**config.mk**
```make
export PLATFORM = ihp-sg13g2
export DESIGN_NAME = card_hand_buffer
export DESIGN_NICKNAME = d
export VERILOG_FILES = /design/src/rtl/card_hand_buffer.sv
export SDC_FILE = /design/constraint.sdc
export NUM_CORES = 1
export LEC_CHECK = 0
export BUFFER_PORTS_ARGS = -buffer_cell sg13g2_buf_1
export CORE_UTILIZATION = 55
export CTS_BUF_LIST = sg13g2_buf_2
export CTS_CLUSTER_DIAMETER = 120
export DETAILED_ROUTE_END_ITERATION = 12
export PLACE_DENSITY = 0.84
export SLEW_MARGIN = 10
export SYNTH_ARGS = -nofsm -noshare
export SYNTH_HDL_FRONTEND = slang
export SYNTH_SLANG_ARGS = --single-unit
```
**constraint.sdc**
```tcl
create_clock -name clk_i -period 1.13 [get_ports clk_i]
set_input_delay 0.0565 -clock clk_i [delete_from_list [all_inputs] [get_ports clk_i]]
set_output_delay 0.0565 -clock clk_i [all_outputs]
set_load 0.005 [all_outputs]
```
**src/rtl/card_hand_buffer.sv**
```systemverilog
// card_hand_buffer: per-hand card register, newest card in slot 0, with count/full/empty flags.
// Define CARD_HAND_SCORE_EN to build the running blackjack score (soft ace, bust detection).
module card_hand_buffer #(
  parameter int CARD_W  = 8,
  parameter int DEPTH   = 11,
  parameter int SCORE_W = 8
) (
  input  logic                       clk_i,
  input  logic                       rst_i,
  input  logic                       clr_i,
  input  logic                       push_i,
  input  logic [CARD_W-1:0]          card_i,
  output logic [DEPTH*CARD_W-1:0]    hand_o,
  output logic [$clog2(DEPTH+1)-1:0] count_o,
  output logic                       empty_o,
  output logic                       full_o,
  output logic                       push_err_o,
  output logic [SCORE_W-1:0]         score_o,
  output logic                       soft_o,
  output logic                       bust_o
);

  localparam int               CNT_W    = $clog2(DEPTH+1);
  localparam logic [CNT_W-1:0] CNT_FULL = CNT_W'(DEPTH);

  logic [DEPTH*CARD_W-1:0] hand_p1;
  logic [CNT_W-1:0]        count_p1;
  logic                    err_p1;

  logic [3:0] rank_p0;
  logic       rank_ok_p0;
  logic       full_p0;
  logic       push_ok_p0;
  logic       push_rej_p0;

  assign rank_p0     = card_i[3:0];
  assign rank_ok_p0  = (rank_p0 != 4'd0) && (rank_p0 <= 4'd13);
  assign full_p0     = (count_p1 == CNT_FULL);
  // A clear on the same edge swallows the push silently, so it never raises an error.
  assign push_ok_p0  = push_i && !clr_i && !full_p0 && rank_ok_p0;
  assign push_rej_p0 = push_i && !clr_i && (full_p0 || !rank_ok_p0);

  // p0 -> p1: register the shifted hand, the card count and the reject flag
  always_ff @(posedge clk_i or negedge rst_i) begin
    if (!rst_i) begin
      hand_p1  <= '0;
      count_p1 <= '0;
      err_p1   <= 1'b0;
    end else if (clr_i) begin
      hand_p1  <= '0;
      count_p1 <= '0;
      err_p1   <= 1'b0;
    end else begin
      err_p1 <= push_rej_p0;
      if (push_ok_p0) begin
        hand_p1  <= {hand_p1[(DEPTH-1)*CARD_W-1:0], card_i};
        count_p1 <= count_p1 + CNT_W'(1);
      end
    end
  end

  assign hand_o     = hand_p1;
  assign count_o    = count_p1;
  assign empty_o    = (count_p1 == '0);
  assign full_o     = full_p0;
  assign push_err_o = err_p1;

`ifdef CARD_HAND_SCORE_EN
  logic [SCORE_W-1:0] hard_p1;
  logic               ace_p1;

  function automatic logic [3:0] card_value(input logic [3:0] rank);
    return (rank > 4'd10) ? 4'd10 : rank;
  endfunction

  function automatic logic [SCORE_W-1:0] sat_add(input logic [SCORE_W-1:0] a,
                                                 input logic [3:0]         v);
    logic [SCORE_W:0] s;
    s = {1'b0, a} + (SCORE_W+1)'(v);
    return s[SCORE_W] ? {SCORE_W{1'b1}} : s[SCORE_W-1:0];
  endfunction

  // p0 -> p1: hard total (aces as 1) and whether any ace has been dealt
  always_ff @(posedge clk_i or negedge rst_i) begin
    if (!rst_i) begin
      hard_p1 <= '0;
      ace_p1  <= 1'b0;
    end else if (clr_i) begin
      hard_p1 <= '0;
      ace_p1  <= 1'b0;
    end else if (push_ok_p0) begin
      hard_p1 <= sat_add(hard_p1, card_value(rank_p0));
      if (rank_p0 == 4'd1) ace_p1 <= 1'b1;
    end
  end

  // Only one ace can ever be promoted to 11 without busting, hence the single +10.
  assign soft_o  = ace_p1 && (hard_p1 <= SCORE_W'(11));
  assign score_o = soft_o ? hard_p1 + SCORE_W'(10) : hard_p1;
  assign bust_o  = (hard_p1 > SCORE_W'(21));
`else
  assign score_o = '0;
  assign soft_o  = 1'b0;
  assign bust_o  = 1'b0;
`endif

endmodule

```
# Yosys cells after proc, flatten, opt, wreduce, memory -nomap -nowiden
# Cells that the tools add are included.
[word_totals] ff_bits=93 latch_bits=0 ram_bits=0 mem_bits_ro=0 out_inout_bits=105 elab_cells=23 memories=0
[op_classes] add_sub_neg=1 mul=0 div=0 order_cmp=1 n_eq_ne=1 shifts=0 mux=5 n_bitwise=0 reduce_logical=12
[op_table] operator="$mux W88" n=2
[op_table] operator="$mux W4" n=2
[op_table] operator="$logic_and A1 B1 Y1" n=5
[op_table] operator="$add A4 B1 Y4 const B" n=1
[op_table] operator="$eq A4 B4 Y1 const B" n=1
[op_table] operator="$le A4 B4 Y1 const B" n=1
[op_table] operator="$logic_not A4 Y1" n=1
[op_table] operator="$reduce_bool A4 Y1" n=1
[op_table] operator="$logic_not A1 Y1" n=3
[op_table] operator="$reduce_bool A2 Y1" n=1
[op_table] operator="$logic_or A1 B1 Y1" n=1
[op_table] operator="$mux W1" n=1

# Logic depth before layout (Yosys ltp)
# Gate-level depths: netlist (run 1).
[depth] depth_word=6 mapped_depth=7 depth_no_buf=4

# Worst setup path after synthesis (run 1)
# OpenSTA, ideal clock, no wires.
[synth_timing] kind="register to register" start="register count_p1[1], in the netlist count_o[1]" end="register hand_p1[49], in the netlist hand_o[49]" setup_ps=118 arrival_ps=888 t_required_ps=1012 path_slack_ps=123 stages_incl_launch_ff=7 n_path_buf=3 cell_sequence="dfrbpq_1 > nand4_1 > and3_1 > buf_4 > buf_16 > buf_16 > mux2_1"
[synth_via] elab_chain_len=5
[synth_rtl] item="start, declared" line="27" rtl="logic [CNT_W-1:0] count_p1;"
[synth_rtl] item="start signal, assigned" line="57" rtl="count_p1 <= count_p1 + CNT_W'(1);"
[synth_rtl] item="$eq A4 B4 Y1" line="38" rtl="assign full_p0 = (count_p1 == CNT_FULL);"
[synth_rtl] item="$logic_not A1 Y1" line="40" rtl="assign push_ok_p0 = push_i && !clr_i && !full_p0 && rank_ok_p0;"
[synth_rtl] item="$logic_and A1 B1 Y1 (2 in series)" line="40"
[synth_rtl] item="$reduce_bool A2 Y1 (no source line)"
[synth_rtl] item="end signal, assigned" line="56" rtl="hand_p1 <= {hand_p1[(DEPTH-1)*CARD_W-1:0], card_i};"
[synth_rtl] item="end, declared" line="26" rtl="logic [DEPTH*CARD_W-1:0] hand_p1;"
# No other way between the ends.
# A chain may end at the register's enable or synchronous reset.

# Worst setup path in the final report (run 1)
[layout_timing] start="input card_i[1]" end="register hand_p1[40], in the netlist hand_o[40]"
[layout_via] elab_chain_len=4 word_cells_on_any_way=5
[layout_rtl] item="start, declared" line="12" rtl="input logic [CARD_W-1:0] card_i,"
[layout_rtl] item="$le A4 B4 Y1 / $reduce_bool A4 Y1 (equally long branches)" line="37" rtl="assign rank_ok_p0 = (rank_p0 != 4'd0) && (rank_p0 <= 4'd13);"
[layout_rtl] item="$logic_and A1 B1 Y1 *" line="37"
[layout_rtl] item="$logic_and A1 B1 Y1 *" line="40"
[layout_rtl] item="$reduce_bool A2 Y1 (no source line) *"
# Every way passes the cells marked *; elsewhere a longest branch is shown, timed or not.

==> results by group, run 1 <==
Run
  • Max Cap Violations: 0

GRT
  • Largest net degree at the start of global routing: 17
  • GR Layer Usage Metal4: 0%
  • Vias in the first global route: about 3,100
  • Initial antenna violation count: 0
  • Global-route wire length before repair: between 20,000 and 25,000 um
  • Metal2 Use GR: 21.1%
  • All-layer global routing usage: 8.34%
  • GRT overflow: 0
  • Metal3 Usage GRT: a little over an eighth
  • Busiest grt layer: Metal2

Synthesis
  • Yosys reg bits: 93
  • Library cells used by synthesis: 21
  • Multiplexer share of the synthesized area: a little over a fifth
  • Simple-gate share of the synthesized area: a little over an eighth
  • Synth area leader: dfrbpq_1
  • Mean Syn Cell Area: about 23 sq um
  • Sequential element share of the synthesized area: about three fifths
  • Netlist Area Pre-Place: 0.00767 sq mm
  • Xor and xnor area share after synthesis: 0.189%
  • Main combinational cell family by area after synthesis: multiplexers
  • Complex-gate fraction of the synthesized area: 0.118%
  • Synth top area cells: dfrbpq_1 (59%), mux2_1 (22%), nor2b_1 (12%)
  • Post-synthesis cell count: 335
  • Yosys Warn Count: 1
  • Top-area cell type share of the netlist area: about 59%

Die
  • TAP cells: 0
  • Die area: around 0.023 sq mm
  • Total core area: 0.0133 sq mm
  • Die Y: roughly 150 um
  • Initial Utilization: a little under three fifths
  • Die span in x: approximately 150 um
  • I/O pin total: around 120
  • Row cnt: 30

Drt
  • Detailed-route via count: about 2,800
  • Initial DRC Count: approximately 150
  • DR vias/cell: approximately 5.6
  • Pre-antenna DRT Iters: 7
  • Final wirelength: roughly 14,000 um
  • Post-detailed-route wirelength per cell: 27.4 um
  • Drt drc: 0
  • DRT antenna net count: 0

Clock network
  • Reg clk slew, reported paths: 80 ps
  • Htree depth: 4
  • CTS tree: built
  • Clock tree buffer depth: 2
  • Clock Latency Late Sink: around 340 ps
  • Post-CTS setup buffer count: 0
  • Cts bufs inserted: 17
  • Clock Sink Count: 93
  • Clk Tree Root Cell: buf_2

Cells and area
  • Post-layout instance area: 0.00906 sq mm
  • Nets: between 500 and 600
  • Fraction of layout cells with a size suffix above 1: between 10 and 15%
  • Post-layout util: 67.9%
  • # diodes: 0
  • Final non-filler cell total: 502
  • Area Overhead vs Synth: 18.0%

Placement
  • Dpl ws: -4.47 ps
  • Area after DPL: approximately 0.0087 sq mm
  • Gpl congestion: between 0.5 and 0.6
  • Number of port buffers: between 100 and 150
  • # placed instances: ~470
  • DP HPWL: approximately 11,000 um

Timing
  • Fin. Hold Viols: 0
  • Pins over their fanout limit: 1
  • Setup Skew: about 18 ps
  • Max Clk Rate: 0.891 GHz
  • Fin crit share: 99.4%
  • Slew HR: 89.9%
  • Final setup fails: 0
  • Fin worst setup slack: approximately 7.3 ps
  • Min Tclk post-route: roughly 1100 ps
  • Max Slew Vio Count: 0
  • RSZ-0062 raised after global routing: false
  • Tightest Pin Transition: roughly 250 ps
  • Setup TNS: 0 ps

Setup path
  • Terminus of the critical flop-to-flop path: hand_o[40]
  • Worst Setup Path Type: in2reg
  • Critical Path End Type: register
  • Crit path max fanout: 8
  • Worst reg2reg startpoint: count_o[2]
  • Startpoint types: primary input
  • CP required: 1350 ps
  • R2R setup slack: around 70 ps
  • Reg2reg path depth: 6
  • Worst Path Arrival: 1340 ps

Status
  • Status: finished, violations left
  • Failing checks: fanout limit

Min path
  • HP Class: in2async

Pwr
  • Cell Pwr Density: between 600 and 700 mW/mm^2
  • Peak supply drop: 6120 uV
  • Leak: ~0.32 uW
-- registers in the layout, summed over array words and instances, names as in the netlist --
register and flops:
count_o 4, push_err_o 1, hand_o 88
-- final cells by class --
type	count	area, sq um
tie	10	72.6
multi-input combinational	207	2730
timing repair buffer	170	1510
sequential	93	4560
clock inverter	3	16.3
clock buffer	17	154
inverter	2	12.7
fill	631	4280
-- timing repair --
item,in CTS,in global routing
resized for setup,1,7
endpoints found under the setup margin,3,44
hold buffers,8,1
cloned,0,0
endpoints found under the hold margin,9,1
-- cells by family after synthesis --
family / Yosys count
and+or+nand+nor: 114
DFF: 93
muxes: 91
buffers and inverters: 34
AOI/OAI and AO/OA: 1
xor gates and xnor gates: 1
other: 1
-- worst max-delay path by stage --
stage                     from          to  slack [ps]  cells after the start
floorplan           count_o[1]  hand_o[49]         120                      6
detailed placement   card_i[2]  hand_o[40]          -4                      7
finish               card_i[1]  hand_o[40]           7                      8
global placement     card_i[1]  hand_o[72]          30                      7
CTS                  card_i[2]  hand_o[86]          20                      8
global route        count_o[3]  hand_o[71]           5                      5
-- worst max-delay path, stage by stage --
cell	delay, ps
dlygate4sd3_1	370
buf_1	100
and3_1	120
nor2_2	60
and3_2	190
buf_4	150
buf_4	130
mux2_1	170
-- Yosys cell counts --
cell       n
nor2b_1   98
dfrbpq_1  93
tielo      1
buf_16     2
mux2_1    91
or2_1      1
nand2b_1   1
nand4_1    2
nor2_1     4
inv_2      1
and3_1     2
nand3_1    1
nor4_2     1
nor2_2     1
buf_4      8
nor3_1     2
a21oi_1    1
buf_1     22
xnor2_1    1
nor4_1     1
inv_1      1
-- placed cells by master (no fill, tap or decap) --
cell type / count
buf_1: 131
nor2b_1: 98
dfrbpq_1: 92
mux2_1: 91
buf_2: 29
buf_4: 13
tielo: 10
dlygate4sd3_1: 9
buf_8: 5
inv_1: 4
nor2_1: 4
nand4_1: 2
nor3_1: 2
inv_2: 1
or2_1: 1
nor4_2: 1
and3_1: 1
nor2_2: 1
nand2b_1: 1
a21oi_1: 1
and3_2: 1
nand3_1: 1
nor4_1: 1
xnor2_1: 1
dfrbpq_2: 1
-- through the flow --
step	hold WS, ps	total power, uW
4_1_cts	4.15	5870
2_1_floorplan	142	4820
6_report	43.4	5840
5_1_grt	10.4	6020
3_5_place_dp	247	4960
3_3_place_gp	247	4950
-- report_power, final --
group	internal (uW)	switching (uW)	total (uW)
registers	4460	12.3	4470
logic	235	192	427
clock network	302	646	948
-- layer usage --
metal / part of all wire, % / wire length [um] / up-vias
Metal3: 45 / 6200 / 45
Metal1: - / - / 1507
Metal5: 0 / 0 / -
Metal4: 1.5 / 201 / 0
Metal2: 53 / 7360 / 1264
Power figures use the tool's default switching activity.
==> run 2: changes to the inputs <==
CTS_CLUSTER_DIAMETER = default   (was 120)
RECOVER_POWER = 25   (was default)
==> results by group, run 2 (synthesized netlist as in run 1, its figures left out) <==
Status
  • Status: finished, violations left (unchanged)
  • Failing checks: fanout limit, setup timing (was fanout limit)

Placement
  • # placed instances: 473 (unchanged)
  • Number of port buffers: 106 (unchanged)
  • Gpl congestion: 0.518 (unchanged)
  • DP HPWL: 11,100 um (unchanged)

Drt
  • Initial DRC Count: 165 (was 154)
  • Detailed-routing wirelength on Metal2: 7350 um (was 7360 um)
  • Detailed-route via count: 2,826 (was 2,816)
  • Routed wl Metal4: 256 um (was 201 um)
  • Pre-antenna DRT Iters: 6 (was 7)
  • Metal3 WL: 6180 um (was 6200 um)
  • Final wirelength: 13,800 um (about the same)
  • Drt drc: 0 (unchanged)
  • DRT antenna net count: 0 (unchanged)
  • DR vias/cell: 5.63 (was 5.61)
  • Post-detailed-route wirelength per cell: 27.5 um (was 27.4 um)

Die
  • Die area: 0.0234 sq mm (unchanged)
  • Initial Utilization: 57.5% (unchanged)
  • I/O pin total: 117 (unchanged)
  • Die Y: 153 um (unchanged)
  • Die span in x: 153 um (unchanged)
  • Total core area: 0.0133 sq mm (unchanged)
  • TAP cells: 0 (unchanged)
  • Row cnt: 30 (unchanged)

Clock network
  • CTS tree: built (unchanged)
  • Cts bufs inserted: 17 (unchanged)
  • Clk Tree Root Cell: buf_2 (unchanged)
  • Clock Sink Count: 93 (unchanged)
  • Clock tree buffer depth: 2 (unchanged)
  • Clock Latency Late Sink: 340 ps (about the same)
  • Reg clk slew, reported paths: 70 ps (was 80 ps)
  • Post-CTS setup buffer count: 0 (unchanged)
  • Htree depth: 4 (unchanged)

Timing
  • Fin. Hold Viols: 0 (unchanged)
  • Setup Skew: 13.9 ps (was 18.0 ps)
  • Tightest Pin Transition: 253 ps (was 254 ps)
  • RSZ-0062 raised after global routing: false (unchanged)
  • Final setup fails: 1 (was 0)
  • Fin worst setup slack: -1.99 ps (was 7.32 ps)
  • Final hold slack: 33.5 ps (was 43.4 ps)
  • Max Clk Rate: 0.883 GHz (was 0.891 GHz)
  • Slew HR: 89.9% (about the same)
  • Pins over their fanout limit: 1 (unchanged)
  • Min Tclk post-route: 1130 ps (was 1120 ps)
  • Fin crit share: 100% (was 99.4%)
  • Max Slew Vio Count: 0 (unchanged)

Pwr
  • Peak supply drop: 6140 uV (was 6120 uV)
  • Cell Pwr Density: 648 mW/mm^2 (was 645 mW/mm^2)
  • Leak: 0.321 uW (was 0.319 uW)

Cells and area
  • Area Overhead vs Synth: 17.2% (was 18.0%)
  • Final non-filler cell total: 502 (unchanged)
  • Max reg flops: 88 (unchanged)
  • # diodes: 0 (unchanged)
  • Fill count: 636 (was 631)
  • Nets: 513 (unchanged)
  • Most frequent cells in the layout: buf_1 (140), nor2b_1 (98), dfrbpq_1 (92) (was buf_1 (131), nor2b_1 (98), dfrbpq_1 (92))
  • Fraction of layout cells with a size suffix above 1: 8.57% (was 10.4%)
  • Post-layout util: 67.4% (was 67.9%)
  • Commonest non-fill, non-tap cell in the layout: buf_1 (unchanged)

Setup path
  • Startpoint types: primary input (unchanged)
  • Worst Setup Path Type: in2reg (unchanged)
  • Reg2reg path depth: 6 (unchanged)
  • CP required: 1350 ps (about the same)
  • Worst reg2reg startpoint: count_o[2] (unchanged)
  • Crit path max fanout: 8 (unchanged)
  • R2R setup slack: 70 ps (about the same)
  • Critical Path End Type: register (unchanged)
  • Worst Path Arrival: 1350 ps (was 1340 ps)
  • Terminus of the critical flop-to-flop path: hand_o[40] (unchanged)

GRT
  • Largest net degree at the start of global routing: 17 (unchanged)
  • All-layer global routing usage: 8.34% (unchanged)
  • Global-route wire length before repair: 21,800 um (unchanged)
  • Vias in the first global route: 3,140 (unchanged)
  • GRT overflow: 0 (unchanged)
  • Initial antenna violation count: 0 (unchanged)

Run
  • Max Cap Violations: 0 (unchanged)

Min path
  • HP Class: in2async (unchanged)
-- run 2: cell types whose count changed in the layout (fill, tap and decap cells not counted) --
cell,previous run,this run
buf_2,29,27
buf_1,131,140
buf_4,13,7
buf_8,5,4
-- run 2: where the power goes --
| group | total, uW | switching (uW) | internal [uW] |
|---|---|---|---|
| clock | 945 | 643 | 302 |
| combinational | 416 | 191 | 225 |
| sequential | 4470 | 12.0 | 4460 |
| total | 5830 | 846 | 4980 |
-- run 2: worst max-delay path, cell delays in order --
cell	delay (ps)
dlygate4sd3_1	380
buf_1	100
and3_1	120
nor2_2	60
and3_2	180
buf_4	150
buf_4	130
mux2_1	170
-- run 2: per-layer routing --
metal   GRT usage (%)  part of all wire [%]  up-vias
Metal1              -                     -     1510
Metal2           21.1                    53     1271
Metal3           13.2                    45       45
Metal4              0                   1.9        0
Metal5              0                     0        -
-- run 2: cell type report --
type | instances | area (sq um) | area share (%)
clock buffer | 17 | 154 | 1.72
clock inverter | 3 | 16.3 | 0.182
inverter | 2 | 12.7 | 0.141
multi-input combinational | 207 | 2730 | 30.3
sequential | 93 | 4560 | 50.7
tie | 10 | 72.6 | 0.807
timing repair buffer | 170 | 1450 | 16.1
-- run 2: per-stage QoR --
stage | power (uW) | worst slack [ps] | area [sq um] | setup TNS [ps]
floorplan | 4820 | 123 | 7740 | 0
global placement | 4950 | 32.0 | 8710 | 0
detailed placement | 4960 | -4.47 | 8710 | -8.13
CTS | 5870 | 19.5 | 9020 | 0
global route | 6000 | 5.26 | 8990 | 0
finish | 5830 | -1.99 | 8990 | -1.99
-- run 2: repair_timing --
item                                    4_1_cts  5_1_grt
cloned                                        0        0
pin swaps                                     0        0
hold buffers                                  8        1
hold endpoints to repair                      9        1
endpoints found under the setup margin        3       44
resized for setup                             1        7
-- run 2: worst max path at each step --
stage,start,cells after the start,endpoint
4_1_cts,card_i[2],8,hand_o[86]
3_5_place_dp,card_i[2],7,hand_o[40]
3_3_place_gp,card_i[1],7,hand_o[72]
2_1_floorplan,count_o[1],6,hand_o[49]
5_1_grt,count_o[3],5,hand_o[71]
6_report,card_i[1],8,hand_o[40]
==> run 3: changes to the inputs <==
GPL_TIMING_DRIVEN = 0   (was default)
==> results by group, run 3 (synthesized netlist as in run 1, its figures left out) <==
Status
  • Status: finished, violations left (unchanged)
  • Failing checks: fanout limit (was fanout limit, setup timing)

Die
  • Row cnt: 30 (unchanged)
  • Total core area: 0.0133 sq mm (unchanged)
  • TAP cells: 0 (unchanged)
  • Initial Utilization: 57.5% (unchanged)
  • Die area: 0.0234 sq mm (unchanged)
  • I/O pin total: 117 (unchanged)
  • Die span in x: 153 um (unchanged)
  • Die Y: 153 um (unchanged)

Drt
  • Post-detailed-route wirelength per cell: 29.8 um (was 27.5 um)
  • Initial DRC Count: 145 (was 165)
  • Detailed-route via count: 2,960 (was 2,826)
  • DR vias/cell: 5.64 (was 5.63)
  • Drt drc: 0 (unchanged)
  • Pre-antenna DRT Iters: 4 (was 6)
  • Final wirelength: 15,700 um (was 13,800 um)
  • DRT antenna net count: 0 (unchanged)

Clock network
  • CTS tree: built (unchanged)
  • Cts bufs inserted: 17 (unchanged)
  • Clock tree buffer depth: 2 (unchanged)
  • Clock Sink Count: 93 (unchanged)
  • Clk Tree Root Cell: buf_2 (unchanged)
  • Reg clk slew, reported paths: 70 ps (about the same)
  • Htree depth: 4 (unchanged)
  • Clock Latency Late Sink: 330 ps (was 340 ps)

Run
  • Max Cap Violations: 0 (unchanged)

Setup path
  • Slowest stage cell, crit path: dfrbpq_2 (was dlygate4sd3_1)
  • Startpoint types: register (was primary input)
  • Worst path max stage delay: 210 ps (was 380 ps)
  • Terminus of the critical flop-to-flop path: hand_o[70] (was hand_o[40])
  • Worst reg2reg startpoint: count_o[2] (unchanged)
  • CP Cell Sequence: inv_2, nand4_1, and3_1, buf_8, buf_8, buf_16, buf_16, mux2_1 (was dlygate4sd3_1, buf_1, and3_1, nor2_2, and3_2, buf_4, buf_4, mux2_1)
  • Count of buffer and inverter cells on the critical path: 5 (was 4)
  • Crit path max fanout: 8 (unchanged)
  • R2R setup slack: 20 ps (was 70 ps)
  • Worst Setup Path Type: reg2reg (was in2reg)
  • CP top delay family: buffers and inverters (unchanged)
  • Reg2reg path depth: 8 (was 6)
  • Worst Path Arrival: 1320 ps (was 1350 ps)
  • Critical Path End Type: register (unchanged)
  • CP required: 1340 ps (was 1350 ps)

Pwr
  • Cell Pwr Density: 633 mW/mm^2 (was 648 mW/mm^2)
  • Peak supply drop: 6310 uV (was 6140 uV)
  • Leak: 0.304 uW (was 0.321 uW)

GRT
  • All-layer global routing usage: 9.24% (was 8.34%)
  • GRT overflow: 0 (unchanged)
  • Initial antenna violation count: 0 (unchanged)
  • Vias in the first global route: 3,228 (was 3,140)
  • Global-route wire length before repair: 23,900 um (was 21,800 um)
  • Largest net degree at the start of global routing: 17 (unchanged)

Min path
  • Worst hold stages: 4
  • Hold_sp: card_i[0]
  • Hold Path Sink: push_err_o
  • HP Class: in2reg (was in2async)

Timing
  • Final setup fails: 0 (was 1)
  • Fin crit share: 98.2% (was 100%)
  • Pins over their fanout limit: 1 (unchanged)
  • Setup Skew: 13.7 ps (was 13.9 ps)
  • Fin. Hold Viols: 0 (unchanged)
  • Min Tclk post-route: 1110 ps (was 1130 ps)
  • Setup TNS: 0 ps (was -1.99 ps)
  • Max Slew Vio Count: 0 (unchanged)
  • Tightest Pin Transition: 243 ps (was 253 ps)
  • Max Clk Rate: 0.901 GHz (was 0.883 GHz)
  • RSZ-0062 raised after global routing: true (was false)
  • Slew HR: 90.3% (was 89.9%)

Cells and area
  • Fraction of layout cells with a size suffix above 1: 8.95% (was 8.57%)
  • Commonest non-fill, non-tap cell in the layout: buf_1 (unchanged)
  • Max reg flops: 88 (unchanged)
  • Footprint of the multi-input gates: 0.00274 sq mm (was 0.00273 sq mm)
  • Area Overhead vs Synth: 22.7% (was 17.2%)
  • # diodes: 0 (unchanged)
  • Nets: 536 (was 513)
  • Post-layout util: 70.6% (was 67.4%)
  • Fill count: 608 (was 636)
  • FF/Latch Area: 0.00456 sq mm (about the same)
  • Most frequent cells in the layout: buf_1 (162), nor2b_1 (98), mux2_1 (91) (was buf_1 (140), nor2b_1 (98), dfrbpq_1 (92))

Placement
  • Gpl congestion: 0.498 (was 0.518)
  • DP HPWL: 12,500 um (was 11,100 um)
  • Number of port buffers: 105 (was 106)
[run 3: cell count changes in the layout (fill, tap and decap cells not counted), sizes merged]
cell,delta
buf,+23
[run 3: power by group]
group,total (uW),internal [uW],switching [uW]
Sequential,4470,4460,12.7
Clock,968,302,665
Combinational,519,294,226
[run 3: layout make-up]
| class | count | area share (%) |
|---|---|---|
| timing repair buffer | 161 | 15.4 |
| inverter | 2 | 0.135 |
| sequential | 93 | 48.5 |
| clock inverter | 3 | 0.174 |
| tie | 10 | 0.771 |
| buffer | 32 | 4.32 |
| clock buffer | 17 | 1.64 |
| multi-input combinational | 207 | 29.1 |
[run 3: what timing repair did]
| action | CTS | global route |
|---|---|---|
| gates cloned | 0 | 0 |
| hold buffers | 9 | 0 |
| setup buffers | 7 | 4 |
| resized for setup | 23 | 18 |
| setup endpoints to repair | 73 | 75 |
| pin swaps | 2 | 1 |
| endpoints found under the hold margin | 10 | 0 |
[run 3: routing by layer]
metal   up-vias  routed length, um  global-route usage [%]
Metal4        0                405                   0.312
Metal3       54               6420                    13.3
Metal5        -                  0                       0
Metal1     1558                  -                       -
Metal2     1348               8840                    24.8
[run 3: tightest hold or removal path: cells and delay by family]
family,cells,cell delay (ps)
AO/OA/AOI/OAI,1,80
AND/OR/NAND/NOR,2,150
buffers and inverters,1,70
[run 3: metrics by stage]
| stage | hold WS (ps) | cells | instance area, sq um | setup WS (ps) | power [uW] |
|---|---|---|---|---|---|
| after floorplan | 142 | 344 | 7740 | 123 | 4820 |
| after global placement | 242 | 449 | 8500 | -1340 | 4960 |
| after detailed placement | 260 | 486 | 8770 | -531 | 4980 |
| after CTS | 10.5 | 522 | 9260 | -32.7 | 5950 |
| after global routing | 12.3 | 525 | 9410 | -28.2 | 6120 |
| final | 55.6 | 525 | 9410 | 20.2 | 5950 |
[run 3: how the worst max path moves through the flow]
stage | start | end | slack [ps] | cells past startpoint
6_report | count_o[2] | hand_o[70] | 20 | 8
2_1_floorplan | count_o[1] | hand_o[49] | 120 | 6
3_3_place_gp | rst_i | hand_o[76] | -1340 | 1
4_1_cts | count_o[2] | hand_o[47] | -30 | 9
3_5_place_dp | card_i[1] | hand_o[47] | -530 | 10
5_1_grt | count_o[2] | hand_o[47] | -30 | 8
